File: config.mk
export PLATFORM = asap7
export DESIGN_NAME = max1119x_conv_scheduler
export DESIGN_NICKNAME = d
export VERILOG_FILES = /design/src/rtl/max1119x_conv_scheduler.sv
export SDC_FILE = /design/constraint.sdc
export NUM_CORES = 1
export LEC_CHECK = 0
export ABC_AREA = 1
export BUFFER_PORTS_ARGS = -buffer_cell BUFx2_ASAP7_75t_R
export CAP_MARGIN = 20
export CORE_MARGIN = 1
export CORE_UTILIZATION = 30
export CORNER = WC
export CTS_BUF_LIST = BUFx8_ASAP7_75t_R
export DETAILED_ROUTE_END_ITERATION = 8
export PLACE_DENSITY_LB_ADDON = 0.05
export REMOVE_ABC_BUFFERS = 1
export SLEW_MARGIN = 20
export SYNTH_ARGS = -nofsm -noshare
export SYNTH_HDL_FRONTEND = slang
export SYNTH_SLANG_ARGS = --single-unit
File: constraint.sdc
# times in ps, capacitances in fF
create_clock -name clk -period 580 [get_ports clk]
set_input_delay 29 -clock clk [delete_from_list [all_inputs] [get_ports clk]]
set_output_delay 29 -clock clk [all_outputs]
set_load 5 [all_outputs]
File: src/rtl/max1119x_conv_scheduler.sv
// Round-robin conversion scheduler for a MAX1119x ADC: arbitrates requesters, holds CS high
// for conversion, shifts in one 16-bit frame and presents it on an AXI-Stream master.
module max1119x_conv_scheduler #(
  parameter int NUM_REQ     = 4,
  parameter int SCLK_DIV    = 10,
  parameter int CS_HIGH_CYC = 600,
  parameter int NBITS       = 16
) (
  input  logic               clk,
  input  logic               reset,
  input  logic [NUM_REQ-1:0] req,
  output logic [NUM_REQ-1:0] grant,
  output logic [1:0]         chan_sel,
  output logic               cs_n,
  output logic               sclk,
  input  logic               miso,
  output logic [NBITS-1:0]   m_axis_tdata,
  output logic [1:0]         m_axis_tuser,
  output logic               m_axis_tvalid,
  input  logic               m_axis_tready,
  output logic               busy
);

  localparam int CONV_W = $clog2(CS_HIGH_CYC + 1);
  localparam int DIV_W  = $clog2(SCLK_DIV + 1);
  localparam int HALF_W = $clog2(2 * NBITS);
  localparam logic [CONV_W-1:0] CONV_LAST = CONV_W'(CS_HIGH_CYC - 1);
  localparam logic [DIV_W-1:0]  DIV_LAST  = DIV_W'(SCLK_DIV - 1);
  localparam logic [HALF_W-1:0] HALF_LAST = HALF_W'(2 * NBITS - 1);

  typedef enum logic [1:0] {IDLE, CONV, SHIFT, HOLD} state_t;

  state_t              state, state_n;
  logic [NUM_REQ-1:0]  grant_n;
  logic [1:0]          chan_n, ptr, ptr_n, pick;
  logic                cs_n_n, sclk_n, found, load, can_load;
  logic [CONV_W-1:0]   conv_cnt, conv_cnt_n;
  logic [DIV_W-1:0]    div_cnt, div_cnt_n;
  logic [HALF_W-1:0]   half_cnt, half_cnt_n;
  logic [NBITS-1:0]    shreg, shreg_n, tdata_n;
  logic [1:0]          tuser_n;
  logic                tvalid_n;
  logic [2:0]          cand, nxt;

  assign busy     = (state != IDLE);
  assign can_load = !m_axis_tvalid || m_axis_tready;

  // Round-robin pick: first set request at or after the pointer, wrapping modulo NUM_REQ.
  always_comb begin
    found = 1'b0;
    pick  = 2'd0;
    cand  = 3'd0;
    for (int i = 0; i < NUM_REQ; i++) begin
      cand = {1'b0, ptr} + 3'(i);
      if (cand >= 3'(NUM_REQ)) cand = cand - 3'(NUM_REQ);
      if (!found && req[cand[1:0]]) begin
        found = 1'b1;
        pick  = cand[1:0];
      end
    end
  end

  always_comb begin
    state_n    = state;
    grant_n    = grant;
    chan_n     = chan_sel;
    cs_n_n     = cs_n;
    sclk_n     = sclk;
    conv_cnt_n = conv_cnt;
    div_cnt_n  = div_cnt;
    half_cnt_n = half_cnt;
    shreg_n    = shreg;
    tdata_n    = m_axis_tdata;
    tuser_n    = m_axis_tuser;
    tvalid_n   = m_axis_tvalid;
    ptr_n      = ptr;
    load       = 1'b0;
    nxt        = {1'b0, pick} + 3'd1;
    if (nxt >= 3'(NUM_REQ)) nxt = 3'd0;
    if (m_axis_tvalid && m_axis_tready) tvalid_n = 1'b0;

    case (state)
      IDLE: begin
        if (found) begin
          grant_n       = '0;
          grant_n[pick] = 1'b1;
          chan_n        = pick;
          ptr_n         = nxt[1:0];
          conv_cnt_n    = '0;
          state_n       = CONV;
        end
      end
      CONV: begin
        if (conv_cnt == CONV_LAST) begin
          cs_n_n     = 1'b0;
          sclk_n     = 1'b0;
          div_cnt_n  = '0;
          half_cnt_n = '0;
          shreg_n    = '0;
          state_n    = SHIFT;
        end else begin
          conv_cnt_n = conv_cnt + CONV_W'(1);
        end
      end
      SHIFT: begin
        if (div_cnt == DIV_LAST) begin
          div_cnt_n = '0;
          if (half_cnt == HALF_LAST) begin
            sclk_n  = 1'b0;
            cs_n_n  = 1'b1;
            load    = can_load;
            state_n = can_load ? IDLE : HOLD;
          end else begin
            // Data is captured on the edge that raises sclk.
            sclk_n     = ~sclk;
            half_cnt_n = half_cnt + HALF_W'(1);
            if (!sclk) shreg_n = {shreg[NBITS-2:0], miso};
          end
        end else begin
          div_cnt_n = div_cnt + DIV_W'(1);
        end
      end
      HOLD: begin
        if (can_load) begin
          load    = 1'b1;
          state_n = IDLE;
        end
      end
      default: state_n = IDLE;
    endcase

    if (load) begin
      tdata_n  = shreg;
      tuser_n  = chan_sel;
      tvalid_n = 1'b1;
      grant_n  = '0;
    end
  end

  always_ff @(posedge clk) begin
    if (reset) begin
      state         <= IDLE;
      grant         <= '0;
      chan_sel      <= 2'd0;
      cs_n          <= 1'b1;
      sclk          <= 1'b0;
      conv_cnt      <= '0;
      div_cnt       <= '0;
      half_cnt      <= '0;
      shreg         <= '0;
      m_axis_tdata  <= '0;
      m_axis_tuser  <= 2'd0;
      m_axis_tvalid <= 1'b0;
      ptr           <= 2'd0;
    end else begin
      state         <= state_n;
      grant         <= grant_n;
      chan_sel      <= chan_n;
      cs_n          <= cs_n_n;
      sclk          <= sclk_n;
      conv_cnt      <= conv_cnt_n;
      div_cnt       <= div_cnt_n;
      half_cnt      <= half_cnt_n;
      shreg         <= shreg_n;
      m_axis_tdata  <= tdata_n;
      m_axis_tuser  <= tuser_n;
      m_axis_tvalid <= tvalid_n;
      ptr           <= ptr_n;
    end
  end

endmodule

# == Word level (Yosys, flattened, before mapping) ==
# Index checks and enable logic that the tools add are counted.
# word_totals
ff_bits,66
input_bits,8
output_inout_bits,28
word_cells,132
# op_classes
addsub,11
order_cmp,11
eq_ne,14
muxes,58
bitwise,1
reduce_logical,24
# ops
cell,n
two-way mux 16 bit,4
one-hot mux 16 bit (2 select lines),1
two-way mux 2 bit,15
two-way mux 10 bit,2
one-hot mux 10 bit (2 select lines),1
two-way mux 1 bit,19
!= test 2 bit (second input constant),8
< comparator 2 x 3 -> 1 bit (second input constant),5
two-way mux 5 bit,3
greater-or-equal comparator 3 bit (second input constant),4
adder 10 x 1 -> 10 bit (second input constant),1
equality test 10 bit (second input constant),1
one-hot mux 5 bit (2 select lines),1
AND reduction 5 bit,2
binary-select mux 1 bit (select 2 bit),4
two-way mux 4 bit,2
one-hot mux 2 bit (4 select lines),1
one-hot mux 4 bit (2 select lines),1
AND reduction 4 bit,2
nonzero test 2 bit,4
subtractor 2 x 1 -> 2 bit (second input constant),4
adder 2 x 1 -> 3 bit (second input constant),2
adder 2 x 2 -> 3 bit (second input constant),2
one-hot mux 1 bit (2 select lines),3
other kinds (17),27

# == Depth between registers and ports, before layout ==
# Gate-level depths: netlist of run 1.
# logic_depth
word_depth,18
mapped_depth,12
mapped_depth_nobuf,11

# == Worst setup path after synthesis of run 1 ==
# OpenSTA, ideal clock, no wires.
# synth_path
path_type,register -> register
from,reg state[1]
to,reg shreg[10]
setup_time_ps,29.9
arrival_time_ps,431.0
required_ps,550.1
slack_ps,119.1
stages_incl_launch_ff,10
synth_period_minus_slack_ps,460.9
cell_sequence,DFFHQNx1 > INVx3 > NOR2x1 > INVx2 > AOI21x1 > NOR3x1 > INVx3 > BUFx4f > OAI21x1 > AOI21x1
# synth_via
elab_chain_cells,3
elab_cells_between_ends,9
cone_classes,6 x eq/ne; 1 x mux; 2 x reduce/logical
# synth_lines
element,line_no,source
"start, declared",33,"state_t state, state_n;"
"start signal, assigned",156,state <= state_n;
equality test 2 bit / equality test 2 x 1 -> 1 bit (equally long branches),82,case (state)
!= test 2 bit (no source line) / nonzero test 2 bit (equally long branches),n/a,
AND reduction 5 bit (no source line),n/a,
"end signal, assigned",164,shreg <= shreg_n;
"end, declared",40,"logic [NBITS-1:0] shreg, shreg_n, tdata_n;"
# Parallel ways exist; a longest one is shown, timed or not.
# A chain may end at the register's enable or synchronous reset.

# == Final worst setup path of run 1 ==
# layout_path
from,reg ptr[0]
to,reg conv_cnt[3]
# layout_via
elab_chain_cells,16
elab_cells_between_ends,35
cone_classes,7 x add/sub; 4 x order compare; 1 x eq/ne; 16 x mux; 7 x reduce/logical
# layout_lines
element,line_no,source
"start, declared",35,"logic [1:0] chan_n, ptr, ptr_n, pick;"
"start signal, assigned",168,ptr <= ptr_n;
branches (longest 13 deep; another with adder 2 x 1 -> 3 bit),n/a,
two-way mux 1 bit (*),56,if (!found && req[cand[1:0]]) begin
!= test 2 bit (no source line) (*),n/a,
AND reduction 3 bit (no source line) (*),n/a,
"end signal, assigned",161,conv_cnt <= conv_cnt_n;
"end, declared",37,"logic [CONV_W-1:0] conv_cnt, conv_cnt_n;"
# Mark *: on every way between the ends. The select of a mux whose other input is x is not followed.

==> results of run 1 <==
[power groups by stage]
stage / logic [mW] / registers, mW / clock network (mW)
6_report: 0.213 / 0.142 / 0.0903
5_1_grt: 0.227 / 0.143 / 0.0968
4_1_cts: 0.217 / 0.143 / 0.0932
3_5_place_dp: 0.216 / 0.146 / 0
3_3_place_gp: 0.216 / 0.146 / 0
2_1_floorplan: 0.172 / 0.152 / 0
[area by class of cell]
cell class | count | share of cell area [%]
clock buffer | 10 | 2.68
clock inverter | 6 | 0.625
inverter | 89 | 6.38
multi-input combinational | 302 | 51.0
sequential | 66 | 29.5
tap | 102 | 4.55
timing repair buffer | 45 | 5.27
[critical path, cell delays in order, from the launching register on]
cell	delay [ps]
DFFHQNx1	74
BUFx3	63
INVx8	29
NAND2x1	34
NAND2x2	27
NAND2x2	32
NOR2x2	25
NOR2x2	44
NOR2x2	61
OR3x1	62
AOI21x1	19
[how the worst min path moves through the flow]
stage / to / slack, ps / depth (start not counted)
2_1_floorplan: conv_cnt[2] / 20 / 1
3_3_place_gp: half_cnt[4] / 79 / 1
3_5_place_dp: half_cnt[4] / 79 / 1
4_1_cts: m_axis_tvalid / 6 / 3
5_1_grt: m_axis_tvalid / 6 / 3
6_report: m_axis_tvalid / 8 / 3
[sequential cells by signal, summed over array words and instances, names as in the netlist]
name,cells
chan_sel,2
conv_cnt,10
cs_n,1
div_cnt,4
grant,4
half_cnt,5
m_axis_tdata,16
m_axis_tuser,2
m_axis_tvalid,1
ptr,2
sclk,1
shreg,16
state,2
[cell usage in the layout, fill, tap and decap left out, types with 10 or more instances in the layout]
master     n
AND3x1    28
AO21x1    17
AOI211x1  21
AOI21x1   43
BUFx2     40
BUFx8     10
DFFHQNx1  66
INVx1     84
NAND2x1   44
NAND3x1   19
NOR2x1    51
OAI21x1   24
[metal layers]
| layer | vias up | track usage [%] |
|---|---|---|
| M1 | 1603 | - |
| M2 | 1999 | 11.6 |
| M3 | 89 | 10.9 |
| M4 | 28 | 2.10 |
| M5 | 0 | 1.44 |
| M6 | 0 | 0 |
| M7 | - | 0 |
[logic make-up (layout without fill, tap and decap cells)]
group / count (synthesis) / in the layout
flops: 66 / 66
xor+xnor: 7 / 7
buf+inv: 111 / 150
compound gates: 114 / 114
simple gates: 181 / 181
[metrics by stage]
step                TNS, ps  setup slack [ps]  hold slack, ps
floorplan             -2188              -114            20.3
global placement          0              69.4            78.5
detailed placement        0              71.4            78.6
CTS                       0              70.1            5.73
global route              0              51.3            5.75
finish                    0              75.2            8.02
==> results.json, run 1 <==
{
  "die_y_um": 16.0,
  "synthAdderAreaFrac_pct": 0,
  "dr_wl_m3_um": 533,
  "die_w_um": 16.0,
  "finalHoldViolCount": 0,
  "clkLatencyLatePin_ps": 76,
  "wl_per_cell_um": 1.72,
  "cts-buffers-inserted": 9,
  "grt_pass1_wl_um": 1780,
  "fmax_mhz": 1980,
  "synth_warnings": 1,
  "worstPathArrival_ps": 555,
  "final_core_util_pct": 33.9,
  "period_share_pct": 87.0,
  "highest_layer": "M5",
  "synth_most_common_cell": "INVx1",
  "cp.required_ps": 631,
  "die_area_um2": 258,
  "grt-ovfl-total": 0,
  "cts.sinks": 66,
  "finalSetupViolations": 0,
  "timing.reg2reg.setup_slack_ps": 75,
  "crit_type": "flip-flop to flip-flop",
  "synth_compound_area_share_pct": 23.5,
  "gp_congestion": 0.522,
  "crit_path_end_kind": "flip-flop",
  "p_seq_share_pct": 32.0,
  "hp-start": "m_axis_tready",
  "vias_per_cell": 6.00,
  "post-cts-setup-buffers": 0,
  "reg2reg_depth": 10,
  "timing.rr.start": "ptr[0]",
  "p_comb_share_pct": 47.8,
  "ys.flop_type": "DFFHQNx1",
  "synthArstFlopShare_pct": 0,
  "synthTopCellsByCount": "INVx1, DFFHQNx1, NOR2x1",
  "hold_buffers": 0,
  "layout-drive-gt1-share_pct": 19.7,
  "drt-pass1-iter-count": 4,
  "yosys.area_share.simple_pct": 30.9,
  "yosys-top-cells-area": "DFFHQNx1, AOI21x1, NOR2x1",
  "cts_tree": "built",
  "drc": 0,
  "synth_xor_area_share_pct": 1.92,
  "p_sw_share_pct": 45.0,
  "h-tree-depth": 3,
  "placed_area_um2": 63.2,
  "detail-route-antenna-nets": 0,
  "clk_path_buf_depth": 2,
  "startpoint": "ptr[0]",
  "numPlacedInstances": 604,
  "start_util_pct": 30.7,
  "clkPwrFrac_pct": 20.3,
  "irDropWorstVdd_v": 0.00216,
  "drv_slew": 0,
  "design.core.area_um2": 193,
  "finalPower_mw": 0.446,
  "hpwlAfterDp_um": 775,
  "fin_cells": 620,
  "relSlewSlack_pct": 45.9,
  "regArea_um2": 19.2,
  "avgSynthCellArea_um2": 0.124,
  "clock-root-buffer": "BUFx8",
  "status": "complete, no violations",
  "worst_pin_slew_ps": 173,
  "synth_cells": 479,
  "grt_pass1_vias": 3734,
  "leakage_nw": 736,
  "rsz0062_at_grt": "false",
  "nNetsFinal": 521,
  "dr_wl_m4_um": 49,
  "hold_path_class": "input port to flip-flop",
  "synth.cell_area_um2": 59.2,
  "pin_count": 36,
  "period_needed_ps": 505,
  "drt-total-wl_um": 1070,
  "rows": 51,
  "r2r_end": "conv_cnt[3]",
  "wl_m2_um": 459,
  "worstPathMaxFanout": 14,
  "endpoint": "conv_cnt[3]",
  "start_kind": "flip-flop",
  "fin_area_um2": 65.3,
  "multi_input_area_um2": 33.3,
  "synth_comb_area_leader": "simple AND/OR/NAND/NOR gates",
  "p_int_mw": 0.244,
  "synth.distinct_cells": 33,
  "yosysSeqAreaShare_pct": 32.5,
  "p_switching_mw": 0.201,
  "grt_usage_pct": 5.36,
  "max_cap_violations": 0,
  "cts-resized-gates": 0,
  "drtIter0Drc": 43,
  "clk_pin_slew_ps": 23,
  "synth_top_area_share_pct": 32.5,
  "synth_top_area_cell": "DFFHQNx1",
  "fillCellCount": 981,
  "ys_seq_elements": 66,
  "fin_skew_ps": 4.05,
  "powerDensity_nw_per_um2": 6820,
  "io_buffers": 35,
  "area_growth_pct": 10.3,
  "diodes": 0,
  "vias": 3719,
  "grt_max_degree": 32
}
No activity file was read; power rests on OpenSTA's default activity.
==> run 2: changes to the inputs <==
==> constraint.sdc (replaced) <==
# times in ps, capacitances in fF
create_clock -name clk -period 580 [get_ports clk]
set_input_delay 87 -clock clk [delete_from_list [all_inputs] [get_ports clk]]
set_output_delay 87 -clock clk [all_outputs]
set_load 5 [all_outputs]
==> results.json, run 2 (synthesized netlist as in run 1, its figures left out) <==
{
  "irDropWorstVdd_v": 0.00149,
  "finalHoldViolCount": 0,
  "cp.required_ps": 629,
  "worstPathMaxFanout": 14,
  "fin_skew_ps": 3.87,
  "hold_buffers": 0,
  "gp_congestion": 0.531,
  "p_switching_mw": 0.198,
  "die_area_um2": 258,
  "rsz0062_at_grt": "false",
  "final_common_cell": "INVx1",
  "clkLatencyLatePin_ps": 75,
  "grt_max_degree": 52,
  "drv_slew": 0,
  "wl_per_cell_um": 1.74,
  "r2r_end": "conv_cnt[3]",
  "post-cts-setup-buffers": 0,
  "pin_count": 36,
  "final_core_util_pct": 33.9,
  "reg2reg_depth": 10,
  "timing.rr.start": "ptr[0]",
  "fillCellCount": 998,
  "grt_pass1_wl_um": 1790,
  "timing.reg2reg.setup_slack_ps": 83,
  "p_seq_share_pct": 32.2,
  "grt-ovfl-total": 0,
  "grt_usage_pct": 5.41,
  "finalSetupViolations": 0,
  "nNetsFinal": 521,
  "p_sw_share_pct": 44.8,
  "leakage_nw": 735,
  "status": "complete, no violations",
  "relSlewSlack_pct": 47.2,
  "worstPathArrival_ps": 546,
  "io_buffers": 35,
  "hp-start": "m_axis_tready",
  "period_share_pct": 85.7,
  "period_needed_ps": 497,
  "fmax_mhz": 2010,
  "start_util_pct": 30.7,
  "cts.sinks": 66,
  "drc": 0,
  "clock-root-buffer": "BUFx8",
  "layout-drive-gt1-share_pct": 19.5,
  "drt-total-wl_um": 1070,
  "h-tree-depth": 3,
  "vias_per_cell": 5.97,
  "hold_slack_ps": 67.2,
  "worst_slack_ps": 82.9,
  "final_cell_mix": "INVx1, DFFHQNx1, NOR2x1",
  "area_growth_pct": 10.2,
  "die_y_um": 16.0,
  "cts-resized-gates": 0,
  "p_int_mw": 0.244,
  "drtIter0Drc": 51,
  "vias": 3698,
  "detail-route-antenna-nets": 0,
  "top_regs": "m_axis_tdata: 16 flops, shreg: 16 flops, conv_cnt: 10 flops",
  "clk_path_buf_depth": 2,
  "grt_pass1_vias": 3709,
  "rows": 51,
  "start_kind": "flip-flop",
  "p_comb_share_pct": 48.2,
  "clkPwrFrac_pct": 19.5,
  "hold_end": "m_axis_tvalid",
  "crit_type": "flip-flop to flip-flop",
  "hold_path_class": "input port to flip-flop",
  "max_cap_violations": 0,
  "cts_tree": "built",
  "diodes": 0,
  "crit_path_end_kind": "flip-flop",
  "die_w_um": 16.0,
  "design.core.area_um2": 193,
  "dp_slack_ps": 78.8,
  "holdPathStages": 3,
  "drt-pass1-iter-count": 4,
  "clk_pin_slew_ps": 22,
  "cts-buffers-inserted": 9,
  "powerDensity_nw_per_um2": 6780,
  "worst_pin_slew_ps": 169,
  "hpwlAfterDp_um": 778
}
-- run 2: cell count changes in the layout (fill, tap and decap cells not counted) --
cell / change
INVx5: -1
BUFx5: -1
INVx4: -1
INVx2: +1
BUFx6f: +1
-- run 2: worst max-delay path by stage --
stage                     startpoint     endpoint  slack [ps]  cells after the start
after global placement        ptr[0]       ptr[0]          82                     10
final                         ptr[0]  conv_cnt[3]          83                     10
after detailed placement      ptr[0]  conv_cnt[9]          79                     12
after floorplan             state[0]  half_cnt[0]        -114                      8
after CTS                     ptr[0]  conv_cnt[3]          78                     10
after global routing          ptr[0]  conv_cnt[3]          53                     10
-- run 2: critical path, cell delays in order (launching register included) --
cell,delay (ps)
DFFHQNx1,75
BUFx3,65
INVx8,28
NAND2x1,33
NAND2x2,27
NAND2x2,32
NOR2x2,24
NOR2x2,43
NOR2x2,59
OR3x1,61
AOI21x1,18
-- run 2: routing by layer --
metal	vias to the layer above	track usage [%]	wire length (um)
M1	1602	-	-
M5	0	2.15	36
M6	0	0	0
M7	-	0	0
M4	32	1.41	39
M3	82	10.7	525
M2	1982	12.1	473
-- run 2: through the flow --
| stage | cell area, um2 | power (mW) | std cells | setup TNS (ps) |
|---|---|---|---|---|
| finish | 65.2 | 0.442 | 619 | 0 |
| global route | 65.2 | 0.463 | 619 | 0 |
| CTS | 65.2 | 0.449 | 619 | 0 |
| detailed placement | 63.2 | 0.363 | 604 | 0 |
| global placement | 63.2 | 0.363 | 604 | 0 |
| floorplan | 56.8 | 0.323 | 457 | -2188 |
-- run 2: power by group through the flow --
| stage | Sequential (mW) | Clock [mW] | Combinational [mW] |
|---|---|---|---|
| floorplan | 0.152 | 0 | 0.172 |
| global placement | 0.147 | 0 | 0.216 |
| detailed placement | 0.147 | 0 | 0.217 |
| CTS | 0.143 | 0.0886 | 0.217 |
| global route | 0.144 | 0.0923 | 0.227 |
| finish | 0.143 | 0.0864 | 0.213 |
-- run 2: final cells by class --
| cell class | count | area, um2 | area share (%) |
|---|---|---|---|
| multi-input cells | 302 | 33.3 | 51.1 |
| flip-flops and latches | 66 | 19.2 | 29.5 |
| inverters | 89 | 4.17 | 6.39 |
| repair buffers | 45 | 3.47 | 5.32 |
| well taps | 102 | 2.97 | 4.56 |
| clock buffers | 10 | 1.75 | 2.68 |
| clock inverters | 5 | 0.277 | 0.425 |
==> run 3: changes to the inputs <==
--- a/config.mk
+++ b/config.mk
@@ -5,7 +5,6 @@
 export SDC_FILE = /design/constraint.sdc
 export NUM_CORES = 1
 export LEC_CHECK = 0
-export ABC_AREA = 1
 export BUFFER_PORTS_ARGS = -buffer_cell BUFx2_ASAP7_75t_R
 export CAP_MARGIN = 20
 export CORE_MARGIN = 1
==> results.json, run 3 <==
{
  "hold_path_class": "input port to flip-flop",
  "fin_cells": 481,
  "irDropWorstVdd_v": 0.00114,
  "crit_path_end_kind": "flip-flop",
  "vias": 3025,
  "drv_slew": 0,
  "hold_slack_ps": 66.3,
  "cts.sinks": 66,
  "clkLatencyLatePin_ps": 75,
  "leakage_nw": 630,
  "finalSetupViolations": 0,
  "synth.distinct_cells": 27,
  "timing.reg2reg.setup_slack_ps": 79,
  "final_cell_mix": "DFFHQNx1, INVx1, AO21x1",
  "max_cap_violations": 0,
  "fmax_mhz": 2000,
  "yosys-top-cells-area": "DFFHQNx1, AO21x1, AOI21x1",
  "dp_slack_ps": 77.9,
  "post-cts-setup-buffers": 0,
  "finalHoldViolCount": 0,
  "gp_congestion": 0.505,
  "grt_usage_pct": 5.30,
  "start_kind": "flip-flop",
  "synthArstFlopShare_pct": 0,
  "synth_warnings": 1,
  "synth_xor_area_share_pct": 2.11,
  "worstPathArrival_ps": 558,
  "pin_count": 36,
  "drt-total-wl_um": 847,
  "worstPathMaxFanout": 7,
  "grt_max_degree": 46,
  "design.core.area_um2": 149,
  "die_y_um": 14.3,
  "rsz0062_at_grt": "false",
  "finalPower_mw": 0.277,
  "reg2reg_depth": 6,
  "synth.cell_area_um2": 45.6,
  "rows": 45,
  "vias_per_cell": 6.29,
  "avgSynthCellArea_um2": 0.127,
  "area_growth_pct": 12.6,
  "yosys.area_share.simple_pct": 21.6,
  "die_area_um2": 205,
  "clk_pin_slew_ps": 22,
  "final_common_cell": "DFFHQNx1",
  "nNetsFinal": 395,
  "drt-pass1-iter-count": 2,
  "timing.rr.start": "conv_cnt[0]",
  "period_needed_ps": 501,
  "grt-ovfl-total": 0,
  "r2r_end": "conv_cnt[9]",
  "clk_path_buf_depth": 2,
  "top_regs": "m_axis_tdata: 16 flops, shreg: 16 flops, conv_cnt: 10 flops",
  "hpwlAfterDp_um": 579,
  "numPlacedInstances": 466,
  "die_w_um": 14.3,
  "clock-root-buffer": "BUFx8",
  "fin_skew_ps": 3.48,
  "io_buffers": 35,
  "endpoint": "conv_cnt[9]",
  "relSlewSlack_pct": 30.3,
  "cts-buffers-inserted": 9,
  "status": "complete, no violations",
  "drc": 0,
  "crit_type": "flip-flop to flip-flop",
  "grt_pass1_wl_um": 1390,
  "synth_top_area_share_pct": 42.2,
  "cts_tree": "built",
  "synthTopCellsByCount": "DFFHQNx1, AO21x1, INVx1",
  "hold_buffers": 0,
  "diodes": 0,
  "startpoint": "conv_cnt[0]",
  "finalSetupTns_ps": 0,
  "synth_cells": 359,
  "ys_seq_elements": 66,
  "h-tree-depth": 3,
  "synth_top_area_cell": "DFFHQNx1",
  "drtIter0Drc": 49,
  "start_util_pct": 30.6,
  "cp.required_ps": 637,
  "cts-resized-gates": 0,
  "synthAdderAreaFrac_pct": 0,
  "worst_pin_slew_ps": 223,
  "layout-drive-gt1-share_pct": 25.3,
  "ys.flop_type": "DFFHQNx1",
  "grt_pass1_vias": 2867,
  "worst_slack_ps": 78.8,
  "yosysSeqAreaShare_pct": 42.2,
  "period_share_pct": 86.4,
  "powerDensity_nw_per_um2": 5400,
  "synth_comb_area_leader": "compound AO/OA/AOI/OAI gates",
  "synth_compound_area_share_pct": 24.6,
  "wl_per_cell_um": 1.76,
  "synth_most_common_cell": "DFFHQNx1",
  "detail-route-antenna-nets": 0
}
[run 3: critical path, cell delays in order, from the launching register on]
cell      delay (ps)
DFFHQNx1         110
OR4x1             93
OR3x1             73
OR3x1             62
OR4x1             64
XOR2x2            52
AND2x2            28
[run 3: worst min path at each step]
stage	startpoint	end	slack, ps	depth (start not counted)
finish	miso	shreg[0]	66	3
detailed placement	m_axis_tdata[6]	m_axis_tdata[6]	78	1
CTS	miso	shreg[0]	65	3
global placement	m_axis_tdata[12]	m_axis_tdata[12]	78	1
global route	miso	shreg[0]	65	3
floorplan	m_axis_tdata[0]	m_axis_tdata[0]	76	1
[run 3: kinds of logic after synthesis]
family	after synthesis
xor gates and xnor gates	6
and+or+nand+nor	108
DFF	66
buffers and inverters	72
AOI/OAI and AO/OA	107
[run 3: where the power goes]
| part | internal, mW | switching [mW] |
|---|---|---|
| clock | 0.0557 | 0.0386 |
| sequential | 0.118 | 0.00491 |
| combinational | 0.0236 | 0.0356 |
| total | 0.197 | 0.0792 |
[run 3: final cells by class]
class	instances	area (um2)
Fill cell	741	97.6
Timing Repair Buffer	43	3.15
Clock buffer	12	2.10
Sequential cell	66	19.2
Inverter	46	2.01
Multi-Input combinational cell	221	22.0
Clock inverter	3	0.175
Tap cell	90	2.62
[run 3: layer usage]
metal  wire (um)  vias up  track usage, %  share of wire (%)
M2           386     1618            12.2                 46
M1             -     1260               -                  -
M5            30        0            2.41                3.5
M3           384      117            9.74                 45
M7             0        -               0                  0
M6             0        0               0                  0
M4            45       30            1.66                5.3
[run 3: per-stage QoR]
stage	util, %	area (um2)
2_1_floorplan	-	43.3
5_1_grt	34.4	51.3
3_3_place_gp	32.9	49.0
4_1_cts	34.4	51.3
3_5_place_dp	32.9	49.0
6_report	34.4	51.3
